File: src/rtl/sift_uart_pkg.sv
// Shared definitions for the BRAM-to-UART streamer.
//   state_t  : streamer FSM states
//   nb_bytes : bytes needed to carry one word of the given bit width
package sift_uart_pkg;

  typedef enum logic [2:0] {
    S_IDLE   = 3'd0,
    S_HEADER = 3'd1,
    S_FETCH  = 3'd2,
    S_BYTE   = 3'd3,
    S_TXWAIT = 3'd4,
    S_FINISH = 3'd5
  } state_t;

  function automatic int unsigned nb_bytes(input int unsigned bits);
    return (bits + 32'd7) / 32'd8;
  endfunction

endpackage

File: src/rtl/uart_tx.sv
// 8N1 UART transmitter.
//   clk, rst : clock, synchronous active-high reset
//   data_i   : byte to send, captured when start_i is seen while idle
//   start_i  : one-cycle send request
//   done_o   : high while idle (ready for a new byte)
//   tx       : serial line, idle high
module uart_tx #(
  parameter int unsigned CLOCKS_PER_BAUD = 50
) (
  input  logic       clk,
  input  logic       rst,
  input  logic [7:0] data_i,
  input  logic       start_i,
  output logic       done_o,
  output logic       tx
);

  localparam int unsigned BCW = (CLOCKS_PER_BAUD > 1) ? $clog2(CLOCKS_PER_BAUD) : 1;

  logic [8:0]     shreg;
  logic [3:0]     bits_left;
  logic [BCW-1:0] baud_cnt;

  // Start bit is driven on acceptance; data bits then stop bit follow from shreg.
  always_ff @(posedge clk) begin
    if (rst) begin
      tx        <= 1'b1;
      done_o    <= 1'b1;
      shreg     <= '0;
      bits_left <= '0;
      baud_cnt  <= '0;
    end else if (done_o) begin
      if (start_i) begin
        tx        <= 1'b0;
        shreg     <= {1'b1, data_i};
        bits_left <= 4'd9;
        baud_cnt  <= '0;
        done_o    <= 1'b0;
      end
    end else if (baud_cnt == BCW'(CLOCKS_PER_BAUD - 1)) begin
      baud_cnt <= '0;
      if (bits_left == 4'd0) begin
        done_o <= 1'b1;
      end else begin
        tx        <= shreg[0];
        shreg     <= {1'b0, shreg[8:1]};
        bits_left <= bits_left - 4'd1;
      end
    end else begin
      baud_cnt <= baud_cnt + BCW'(1);
    end
  end

endmodule

File: src/rtl/stream_bram_uart.sv
// Streams a burst of BRAM words out of a UART, MSB byte first, with an
// optional header byte before each burst.
//   clk, rst_in          : clock, synchronous active-high reset
//   start_in             : one-cycle burst request (accepted only when idle)
//   base_addr_in,count_in: first word address and number of words
//   data, address        : BRAM read data / read address
//   tx                   : UART serial output
//   busy_out, done_out   : burst in progress / one-cycle end-of-burst pulse
module stream_bram_uart
  import sift_uart_pkg::*;
#(
  parameter int unsigned BRAM_LENGTH     = 1000,
  parameter int unsigned BIT_DEPTH       = 13,
  parameter int unsigned BRAM_LATENCY    = 2,
  parameter int unsigned CLOCKS_PER_BAUD = 50,
  parameter int unsigned SEND_HEADER     = 1,
  parameter logic [7:0]  HEADER_BYTE     = 8'hA5
) (
  input  logic                               clk,
  input  logic                               rst_in,
  input  logic                               start_in,
  input  logic [$clog2(BRAM_LENGTH)-1:0]     base_addr_in,
  input  logic [$clog2(BRAM_LENGTH+1)-1:0]   count_in,
  input  logic [BIT_DEPTH-1:0]               data,
  output logic [$clog2(BRAM_LENGTH)-1:0]     address,
  output logic                               tx,
  output logic                               busy_out,
  output logic                               done_out
);

  localparam int unsigned AW = $clog2(BRAM_LENGTH);
  localparam int unsigned CW = $clog2(BRAM_LENGTH + 1);
  localparam int unsigned NB = nb_bytes(BIT_DEPTH);
  localparam int unsigned WW = NB * 8;
  localparam int unsigned LW = 3;

  state_t         state, state_d;
  logic [AW-1:0]  next_addr, next_addr_d, address_d;
  logic [CW-1:0]  remaining, remaining_d;
  logic [WW-1:0]  word, word_d, word_shift;
  logic [1:0]     byte_idx, byte_idx_d;
  logic [LW-1:0]  lat_cnt, lat_cnt_d;
  logic           hdr_phase, hdr_phase_d;
  logic           seen_busy, seen_busy_d;
  logic           uart_start, uart_start_d;
  logic [7:0]     uart_byte, uart_byte_d;
  logic           uart_idle;
  logic           busy_d, done_d;

  function automatic logic [AW-1:0] addr_inc(input logic [AW-1:0] a);
    return (a == AW'(BRAM_LENGTH - 1)) ? '0 : a + AW'(1);
  endfunction

  // Current byte of the word register; byte_idx counts down so MSB goes first.
  assign word_shift = word >> {byte_idx, 3'b000};

  // Next-state and register updates.
  always_comb begin
    state_d      = state;
    next_addr_d  = next_addr;
    address_d    = address;
    remaining_d  = remaining;
    word_d       = word;
    byte_idx_d   = byte_idx;
    lat_cnt_d    = lat_cnt;
    hdr_phase_d  = hdr_phase;
    seen_busy_d  = seen_busy;
    uart_start_d = 1'b0;
    uart_byte_d  = uart_byte;

    case (state)
      S_IDLE: begin
        if (start_in) begin
          remaining_d = count_in;
          if (SEND_HEADER != 0) begin
            next_addr_d = base_addr_in;
            state_d     = S_HEADER;
          end else if (count_in == '0) begin
            state_d = S_FINISH;
          end else begin
            address_d   = base_addr_in;
            next_addr_d = addr_inc(base_addr_in);
            lat_cnt_d   = '0;
            state_d     = S_FETCH;
          end
        end
      end
      S_HEADER: begin
        if (uart_idle) begin
          uart_start_d = 1'b1;
          uart_byte_d  = HEADER_BYTE;
          hdr_phase_d  = 1'b1;
          seen_busy_d  = 1'b0;
          state_d      = S_TXWAIT;
        end
      end
      S_FETCH: begin
        if (lat_cnt == LW'(BRAM_LATENCY)) begin
          word_d      = WW'(data);
          remaining_d = remaining - CW'(1);
          byte_idx_d  = 2'(NB - 1);
          state_d     = S_BYTE;
        end else begin
          lat_cnt_d = lat_cnt + LW'(1);
        end
      end
      S_BYTE: begin
        if (uart_idle) begin
          uart_start_d = 1'b1;
          uart_byte_d  = word_shift[7:0];
          hdr_phase_d  = 1'b0;
          seen_busy_d  = 1'b0;
          state_d      = S_TXWAIT;
        end
      end
      S_TXWAIT: begin
        // The UART must be seen busy before its idle flag means "byte sent".
        if (!uart_idle) begin
          seen_busy_d = 1'b1;
        end else if (seen_busy) begin
          if (!hdr_phase && byte_idx != 2'd0) begin
            byte_idx_d = byte_idx - 2'd1;
            state_d    = S_BYTE;
          end else if (remaining == '0) begin
            state_d = S_FINISH;
          end else begin
            address_d   = next_addr;
            next_addr_d = addr_inc(next_addr);
            lat_cnt_d   = '0;
            state_d     = S_FETCH;
          end
        end
      end
      S_FINISH: state_d = S_IDLE;
      default:  state_d = S_IDLE;
    endcase

    busy_d = (state_d != S_IDLE) && (state_d != S_FINISH);
    done_d = (state_d == S_FINISH);
  end

  // State and datapath registers.
  always_ff @(posedge clk) begin
    if (rst_in) begin
      state      <= S_IDLE;
      address    <= '0;
      next_addr  <= '0;
      remaining  <= '0;
      word       <= '0;
      byte_idx   <= '0;
      lat_cnt    <= '0;
      hdr_phase  <= 1'b0;
      seen_busy  <= 1'b0;
      uart_start <= 1'b0;
      uart_byte  <= '0;
      busy_out   <= 1'b0;
      done_out   <= 1'b0;
    end else begin
      state      <= state_d;
      address    <= address_d;
      next_addr  <= next_addr_d;
      remaining  <= remaining_d;
      word       <= word_d;
      byte_idx   <= byte_idx_d;
      lat_cnt    <= lat_cnt_d;
      hdr_phase  <= hdr_phase_d;
      seen_busy  <= seen_busy_d;
      uart_start <= uart_start_d;
      uart_byte  <= uart_byte_d;
      busy_out   <= busy_d;
      done_out   <= done_d;
    end
  end

  uart_tx #(
    .CLOCKS_PER_BAUD(CLOCKS_PER_BAUD)
  ) u_uart (
    .clk    (clk),
    .rst    (rst_in),
    .data_i (uart_byte),
    .start_i(uart_start),
    .done_o (uart_idle),
    .tx     (tx)
  );

endmodule
File: config.mk
export PLATFORM = ihp-sg13g2
export DESIGN_NAME = stream_bram_uart
export DESIGN_NICKNAME = d
export VERILOG_FILES = /design/src/rtl/sift_uart_pkg.sv /design/src/rtl/uart_tx.sv /design/src/rtl/stream_bram_uart.sv
export SDC_FILE = /design/constraint.sdc
export NUM_CORES = 1
export LEC_CHECK = 0
export BUFFER_PORTS_ARGS = -buffer_cell sg13g2_buf_1
export CORE_AREA = 18 18 164 182
export CTS_BUF_LIST = sg13g2_buf_8
export CTS_CLUSTER_SIZE = 8
export DETAILED_ROUTE_END_ITERATION = 10
export DIE_AREA = 0 0 182 200
export GPL_TIMING_DRIVEN = 0
export PLACE_DENSITY = 0.59
export SETUP_SLACK_MARGIN = 0.3
export SKIP_CTS_REPAIR_TIMING = 1
export SYNTH_ARGS = -nofsm -noshare
export SYNTH_HDL_FRONTEND = slang
export SYNTH_SLANG_ARGS = --single-unit
export TNS_END_PERCENT = 100
File: constraint.sdc
create_clock -name clk -period 1.36 [get_ports clk]
set_input_delay 0 -clock clk [delete_from_list [all_inputs] [get_ports clk]]
set_output_delay 0 -clock clk [all_outputs]
set_load 0.005 [all_outputs]
==> results of run 1 <==
==> per-layer routing <==
layer	global-route usage [%]	wire length [um]
Metal5	0	0
Metal4	0	809
Metal3	9.46	7540
Metal2	16.8	10300
==> cell families (layout without fill, tap and decap cells) <==
| family | after synthesis | after routing | share of synthesized area (%) |
|---|---|---|---|
| AOI/OAI and AO/OA | 136 | 136 | 17.0 |
| xor gates and xnor gates | 1 | 1 | 0.180 |
| buffers and inverters | 61 | 253 | 5.92 |
| DFF | 85 | 85 | 51.5 |
| muxes | 11 | 11 | 2.47 |
| other | 1 | 85 | 0.0898 |
| and+or+nand+nor | 218 | 218 | 22.9 |
==> worst reg2reg max path: cells and delay by family (launching register included) <==
kind            cells  stage delay, ns
simple gates        4            0.41
compound gates      2            0.21
flops               1            0.18
buf+inv             4            0.37
==> worst min-delay path by stage <==
stage | startpoint | to | cells past startpoint
2_1_floorplan | data[0] | word[0] | 2
3_3_place_gp | data[4] | word[4] | 3
3_5_place_dp | data[3] | word[3] | 3
4_1_cts | data[3] | word[3] | 3
5_1_grt | base_addr_in[0] | next_addr[0] | 3
6_report | base_addr_in[0] | next_addr[0] | 3
==> where the power goes <==
part	switching [mW]	internal, mW	total [mW]
clock	0.672	0.934	1.61
sequential	0.0708	3.56	3.63
combinational	0.525	0.574	1.10
==> flip-flops by register name, indices dropped and copies added, names as in the netlist, 4 cells and up <==
register	flops
address	10
next_addr	10
remaining	10
u_uart.baud_cnt	6
u_uart.bits_left	4
u_uart.shreg	9
uart_byte	8
word	13
==> stage by stage <==
| stage | utilization [%] | setup WS [ns] | TNS (ns) |
|---|---|---|---|
| 2_1_floorplan | - | 0.168 | 0 |
| 5_1_grt | 49.2 | 0.0212 | 0 |
| 6_report | 49.2 | 0.0682 | 0 |
| 3_5_place_dp | 39.3 | -0.194 | -2.59 |
| 3_3_place_gp | 38.4 | -0.00104 | -0.00164 |
| 4_1_cts | 41.2 | -0.209 | -2.99 |
==> cell usage in the layout, fill, tap and decap left out, drive strengths merged, types with 4 or more instances in the layout <==
cell	instances
a221oi	11
nand2b	7
nor4	7
inv	33
and2	8
nor2	59
a21oi	56
nand4	5
buf	205
tiehi	85
o21ai	41
dfrbpq	85
or2	5
nor3	22
nand2	77
dlygate4sd3	15
nand3	7
or3	4
nor2b	6
mux2	11
a22oi	25
and4	4
==> final cells by class <==
type / count / area [um^2] / share of cell area [%]
multi-input cells: 366 / 3760 / 32.4
clock inverters: 11 / 59.9 / 0.515
tie cells: 85 / 617 / 5.30
clock buffers: 17 / 401 / 3.45
inverters: 22 / 122 / 1.05
flip-flops and latches: 85 / 4190 / 36.0
repair buffers: 164 / 1890 / 16.2
plain buffers: 39 / 591 / 5.09
==> qor.txt, run 1 <==
Total power per unit cell area: 545 nW/um^2
CP cell instances: buf_8 > nor2_2 > or2_1 > buf_8 > nand4_1 > buf_8 > and2_2 > buf_8 > o21ai_1 > a21oi_2
Tightest Hold Check Type: in -> reg
Leakage: 823 nW
Gate Count Post-Synth: 513
Vias after detailed routing: 4445
Largest net degree at the start of global routing: 17
Vias in the first global route: 4026
Share of post-route cells with drive strength above 1: 21.5%
CP Capture Point: next_addr[1]
Critical Path Fanout Max: 8
Post-synthesis sequential area ratio: 51.5%
WL per Instance: 23.6 um
Peak Freq: 774 MHz
Initial antenna violation count: 0
CORE AREA: 23600 um^2
Most frequent CP cell: buf_8
Global-route wire length before repair: 26.0 mm
Worst slew margin: 88.5%
Run status: complete, but fails checks
Non-filler cells in the finished layout: 789
Worst-margin pin slew: 0.288 ns
Root buffer cell: buf_8
CP Launch Type: flip-flop
Setup violators final: 0
Starting Density: 34.2%
Critical R2R Capture: next_addr[1]
Cell taking the most area after synthesis: dfrbpq_1
Final hold slack: 0.0182 ns
Failing checks: max-fanout violations
DIE HEIGHT: 200 um
Top cell family by delay on the critical path: simple AND/OR/NAND/NOR gates
Fin. Hold Viols: 0
Final period util: 95.0%
Max stage delay on crit path: 0.18 ns
Vias per cell: 5.63
Cts bufs inserted: 17
Placed Area: 9280 um^2
Die W: 182 um
H-tree levels: 4
Post-synth top cells: dfrbpq_1 (85), nand2_1 (76), nor2_1 (57), a21oi_1 (52), o21ai_1 (41)
Count of pins over their slew limit: 0
Num rows: 43
Largest cells by area after synthesis: dfrbpq_1 (51%), nand2_1 (6.8%), a21oi_1 (5.8%), nor2_1 (5.1%), o21ai_1 (4.6%)
Dpl cells: 672
Critical path's slowest cell: dfrbpq_1
Design area: 11600 um^2
CP required: 1.46 ns
Worst reg2reg setup slack: 0.07 ns
Top FF cell, synth: dfrbpq_1
Total wire length: 18.6 mm
Post-DP HPWL: 13.1 mm
Worst path depth: 10
Min Tclk post-route: 1.29 ns
Antenna Cells: 0
Count of different cell masters after synthesis: 34
Worst Skew: 0.00632 ns
1st-iter DRT viols: 204
CP Buf/Inv Count: 4
MaxCap Viol Count: 0
# Taps: 0
RSZ-0062 raised after global routing: true
Die ar.: 36400 um^2
Cell Area, Synth: 8090 um^2
Flops & latches, synth: 85
Drt pass-1 iters: 4
Clock Latency Late Sink: 0.23 ns
Clock sinks: 85
Final Wtd Congestion: 0.492
CTS max path bufs: 2
Yosys top cell area share: 51.5%
Syn avg cell area: 15.8 um^2
Max-fanout violation count: 1
Design Power: 6.34 mW
Remaining Overflow, GRT: 0
GRT Overall Usage: 6.32%
Worst R2R Start: byte_idx[0]
Critical path type: reg -> reg
Yosys Warn Count: 1
CTS tree: done
Routed Antenna Nets: 0
Most frequent cell after synthesis: dfrbpq_1
CTS clk-pin slew, worst paths: 0.03 ns
Net total in the final layout: 816
Residual DRC: 0
Fillers: 1383
Layout area overhead: 43.8%
R2R cell count: 10
Num ports: 49
Data arrival, critical path: 1.40 ns
Max IR drop VDD: 0.0172 V
Port buffer count: 47
Critical Path End Type: flip-flop
Worst Setup SP: byte_idx[0]
Note: power is estimated with default switching activity, not from simulation.
==> inputs of run 2 (changes only) <==
--- a/config.mk
+++ b/config.mk
@@ -6,16 +6,17 @@
 export NUM_CORES = 1
 export LEC_CHECK = 0
 export BUFFER_PORTS_ARGS = -buffer_cell sg13g2_buf_1
-export CORE_AREA = 18 18 164 182
+export CORE_AREA = 18 18 166 183
 export CTS_BUF_LIST = sg13g2_buf_8
 export CTS_CLUSTER_SIZE = 8
 export DETAILED_ROUTE_END_ITERATION = 10
-export DIE_AREA = 0 0 182 200
+export DIE_AREA = 0 0 184 201
 export GPL_TIMING_DRIVEN = 0
 export PLACE_DENSITY = 0.59
 export SETUP_SLACK_MARGIN = 0.3
 export SKIP_CTS_REPAIR_TIMING = 1
 export SYNTH_ARGS = -nofsm -noshare
 export SYNTH_HDL_FRONTEND = slang
+export SYNTH_HIERARCHICAL = 1
 export SYNTH_SLANG_ARGS = --single-unit
 export TNS_END_PERCENT = 100
==> qor.txt, run 2 <==
Run status: complete, but fails checks
Failing checks: max-fanout violations, negative setup slack
Starting Density: 34.3%
Cts bufs inserted: 17
Top cell family by delay on the critical path: buffers and inverters
Critical Path End Type: flip-flop
Critical path's slowest cell: dfrbpq_2
Syn avg cell area: 16.2 um^2
Tightest Hold Check Type: in -> reg
Hold Startpoint: base_addr_in[7]
Leakage: 851 nW
CP Buf/Inv Count: 6
Max-fanout violation count: 1
CORE AREA: 24000 um^2
Largest cells by area after synthesis: dfrbpq_1 (51%), nand2_1 (6.3%), a21oi_1 (5.7%), o21ai_1 (4.6%), nor2_1 (4.4%)
Gate Count Post-Synth: 509
Non-filler cells in the finished layout: 778
Vias after detailed routing: 4430
Max stage delay on crit path: 0.20 ns
Min Tclk post-route: 1.44 ns
Flops & latches, synth: 85
Vias per cell: 5.69
RSZ-0062 raised after global routing: true
Yosys top cell area share: 50.6%
Post-DP HPWL: 12.9 mm
Data arrival, critical path: 1.53 ns
WL per Instance: 23.0 um
Share of post-route cells with drive strength above 1: 20.1%
Drt pass-1 iters: 4
Worst Skew: 0.00519 ns
MaxCap Viol Count: 0
Yosys Warn Count: 4
Cell Area, Synth: 8230 um^2
Cell taking the most area after synthesis: dfrbpq_1
Setup violators final: 5
Num rows: 43
Post-synthesis sequential area ratio: 50.6%
Root buffer cell: buf_8
Worst Setup SP: byte_idx[0]
Post-synth top cells: dfrbpq_1 (85), nand2_1 (71), a21oi_1 (52), nor2_1 (50), o21ai_1 (42)
Top FF cell, synth: dfrbpq_1
Net total in the final layout: 801
CP Launch Type: flip-flop
DIE HEIGHT: 201 um
Routed Antenna Nets: 0
Most frequent CP cell: buf_16
Clock sinks: 85
Total power per unit cell area: 501 nW/um^2
Largest net degree at the start of global routing: 17
Die W: 184 um
Fin. Hold Viols: 0
Worst R2R Start: byte_idx[0]
Final worst slack: -0.0800 ns
Remaining Overflow, GRT: 0
Layout area overhead: 40.3%
CTS tree: done
Die ar.: 37000 um^2
Final period util: 106%
CP cell instances: buf_16 > buf_16 > nor2_2 > o21ai_1 > a221oi_1 > buf_4 > buf_16 > buf_16 > buf_16 > o21ai_1 > a221oi_1
CTS clk-pin slew, worst paths: 0.03 ns
Final Wtd Congestion: 0.488
Place WS: -0.553 ns
Total wire length: 17.9 mm
Critical Path Fanout Max: 8
# Taps: 0
CTS max path bufs: 2
Final core occ: 48.2%
Initial antenna violation count: 0
Num ports: 49
GRT Overall Usage: 6.18%
Max FFs per register: 13
Residual DRC: 0
Vias in the first global route: 4105
Most frequent cell after synthesis: dfrbpq_1
Peak Freq: 694 MHz
CP required: 1.45 ns
Worst slew margin: 89.4%
Max IR drop VDD: 0.0179 V
1st-iter DRT viols: 287
Clock Latency Late Sink: 0.23 ns
H-tree levels: 4
Global-route wire length before repair: 25.9 mm
Dpl cells: 668
Count of pins over their slew limit: 0
Port buffer count: 48
Most common cell after layout, fill and taps aside: buf_1
Worst-margin pin slew: 0.267 ns
Count of different cell masters after synthesis: 40
Critical path type: reg -> reg
Largest register by flop count: word
Most frequent cells in the layout: buf_1 (111), tiehi (85), dfrbpq_1 (75)
Antenna Cells: 0
[run 2: path summary, 6_finish.rpt]
kind	slack [ns]	to	cells after the start
worst max-delay path	-0.08	next_addr[0]	11
worst min register to register	0.29	address[3]	2
worst min-delay path	0.02	next_addr[7]	3
worst max register to register	-0.08	next_addr[0]	11
[run 2: cell families (layout without fill, tap and decap cells)]
kind of cell | count (synthesis) | count (layout) | share of synthesized area (%)
AO/OA/AOI/OAI | 142 | 142 | 17.7
flip-flops | 85 | 85 | 50.6
other | 2 | 85 | 0.176
multiplexers | 9 | 9 | 2.10
AND/OR/NAND/NOR | 213 | 213 | 22.6
XOR/XNOR | 2 | 2 | 0.353
buffers and inverters | 56 | 242 | 6.44
[run 2: worst register-to-register path: stages, from the launching register on]
cell,delay [ns]
dfrbpq_2,0.20
buf_16,0.08
buf_16,0.07
nor2_2,0.09
o21ai_1,0.13
a221oi_1,0.19
buf_4,0.15
buf_16,0.08
buf_16,0.07
buf_16,0.07
o21ai_1,0.05
a221oi_1,0.15
[run 2: metal layers]
metal	GRT usage [%]	up-vias	wire, um
Metal5	0	-	0
Metal4	0	0	382
Metal3	9.22	90	7110
Metal2	16.4	2034	10400
Metal1	-	2306	-
[run 2: layout make-up]
cell class	count	area, um^2
Sequential cell	85	4180
Tie cell	85	617
Clock buffer	17	401
Buffer	30	519
Inverter	26	158
Timing Repair Buffer	154	1840
Multi-Input combinational cell	366	3740
Fill cell	1397	12400
Clock inverter	15	81.6
[run 2: where the power goes]
part	switching [mW]	internal (mW)	total, mW
Clock	0.685	0.943	1.63
Combinational	0.302	0.297	0.599
Sequential	0.0576	3.50	3.56
[run 2: metrics by stage]
stage | hold WS [ns] | instance area, um^2 | power, mW | TNS [ns]
CTS | -0.0836 | 9870 | 5.62 | -9.69
global placement | 0.169 | 9180 | 3.96 | 0
detailed placement | 0.170 | 9380 | 3.99 | -9.18
finish | 0.0159 | 11500 | 5.78 | -0.288
global route | 0.00419 | 11500 | 5.98 | -1.20
floorplan | 0.106 | 8830 | 3.85 | 0
==> inputs of run 3 (changes only) <==
--- a/config.mk
+++ b/config.mk
@@ -19,4 +19,4 @@
 export SYNTH_HDL_FRONTEND = slang
 export SYNTH_HIERARCHICAL = 1
 export SYNTH_SLANG_ARGS = --single-unit
-export TNS_END_PERCENT = 100
+export TNS_END_PERCENT = 50
==> qor.txt, run 3 (same netlist as run 2, synthesis figures left out) <==
Worst slew margin: 88.1%
Largest register by flop count: word
Initial antenna violation count: 0
Final worst slack: -0.0111 ns
Net total in the final layout: 785
Drt pass-1 iters: 4
Residual DRC: 0
Critical Path End Type: flip-flop
Min Tclk post-route: 1.37 ns
MaxCap Viol Count: 0
Total wire length: 17.9 mm
Port buffer count: 48
Worst Skew: 0.00584 ns
Max IR drop VDD: 0.00872 V
Run status: complete, but fails checks
RSZ-0062 raised after global routing: true
CTS max path bufs: 2
Die W: 184 um
Die ar.: 37000 um^2
Layout area overhead: 36.4%
Critical path type: reg -> reg
Vias in the first global route: 4148
Total power per unit cell area: 515 nW/um^2
GRT Overall Usage: 6.28%
Root buffer cell: buf_8
Final Wtd Congestion: 0.491
Sequential cell area: 4180 um^2
Remaining Overflow, GRT: 0
Routed Antenna Nets: 0
Failing checks: max-fanout violations, negative setup slack
Area of the multi-input gates: 3660 um^2
Post-DP HPWL: 13.2 mm
Starting Density: 34.3%
Max-fanout violation count: 1
CORE AREA: 24000 um^2
DIE HEIGHT: 201 um
Worst-margin pin slew: 0.298 ns
Most frequent cells in the layout: buf_1 (109), tiehi (85), dfrbpq_1 (77)
Largest net degree at the start of global routing: 17
Most common cell after layout, fill and taps aside: buf_1
CP required: 1.47 ns
Design Power: 5.78 mW
# Taps: 0
CTS clk-pin slew, worst paths: 0.03 ns
Num rows: 43
Fillers: 1459
Clock Latency Late Sink: 0.23 ns
H-tree levels: 4
Leakage: 857 nW
Antenna Cells: 0
Count of pins over their slew limit: 0
Fin. Hold Viols: 0
1st-iter DRT viols: 252
WL per Instance: 23.5 um
CTS tree: done
Clock sinks: 85
Vias per cell: 5.83
Cts bufs inserted: 17
Setup violators final: 1
Tightest Hold Check Type: in -> reg
Share of post-route cells with drive strength above 1: 15.7%
Data arrival, critical path: 1.49 ns
Critical Path Fanout Max: 8
Num ports: 49
CP Launch Type: flip-flop
Final hold slack: 0.0376 ns
Global-route wire length before repair: 26.4 mm
Max FFs per register: 13
Vias after detailed routing: 4443
Peak Freq: 729 MHz
Final period util: 101%
[run 3: cell types whose count changed in the layout (fill, tap and decap cells not counted), moves of 5 or more]
cell / previous run / this run
nand2_1: 46 / 62
nand2_2: 25 / 9
buf_4: 14 / 8
buf_2: 13 / 8
[run 3: report_power, final]
part           internal (mW)  switching, mW
logic                  0.296          0.300
registers               3.50         0.0598
clock network          0.943          0.686
[run 3: critical path, cell delays in order (launching register included)]
cell and delay (ns):
dfrbpq_2 0.20, or3_1 0.16, buf_8 0.09, nor4_2 0.15, a221oi_1 0.11, buf_4 0.11, buf_16 0.08, buf_16 0.07
buf_16 0.07, buf_1 0.07, a22oi_1 0.09, nor2_1 0.05
[run 3: final timing paths]
| check | cells after the start | end | from | slack, ns |
|---|---|---|---|---|
| worst min register to register | 2 | address[4] | address[4] | 0.30 |
| worst max-delay path | 11 | next_addr[1] | remaining[0] | -0.01 |
| worst max register to register | 11 | next_addr[1] | remaining[0] | -0.01 |
| worst min-delay path | 3 | next_addr[0] | base_addr_in[0] | 0.04 |
[run 3: cell type report]
type	instances	share of cell area, %
clock inverters	15	0.728
multi-input cells	366	32.6
tie cells	85	5.50
plain buffers	30	4.77
clock buffers	17	3.57
repair buffers	138	14.2
flip-flops and latches	85	37.2
inverters	26	1.41
[run 3: per-layer routing]
metal	routed length, um	part of all wire (%)	GRT usage [%]
Metal5	0	0	0
Metal4	832	4.6	0.320
Metal3	6950	39	8.98
Metal2	10100	57	16.8
[run 3: metrics by stage]
step | util (%) | cells | TNS (ns) | setup WS [ns] | area (um^2)
3_3_place_gp | 38.3 | 640 | 0 | 0.0373 | 9180
3_5_place_dp | 39.2 | 668 | -6.81 | -0.322 | 9380
2_1_floorplan | - | 592 | 0 | 0.231 | 8830
5_1_grt | 46.9 | 762 | -0.296 | -0.0617 | 11200
6_report | 46.9 | 762 | -0.0111 | -0.0111 | 11200
4_1_cts | 41.2 | 700 | -7.15 | -0.324 | 9870
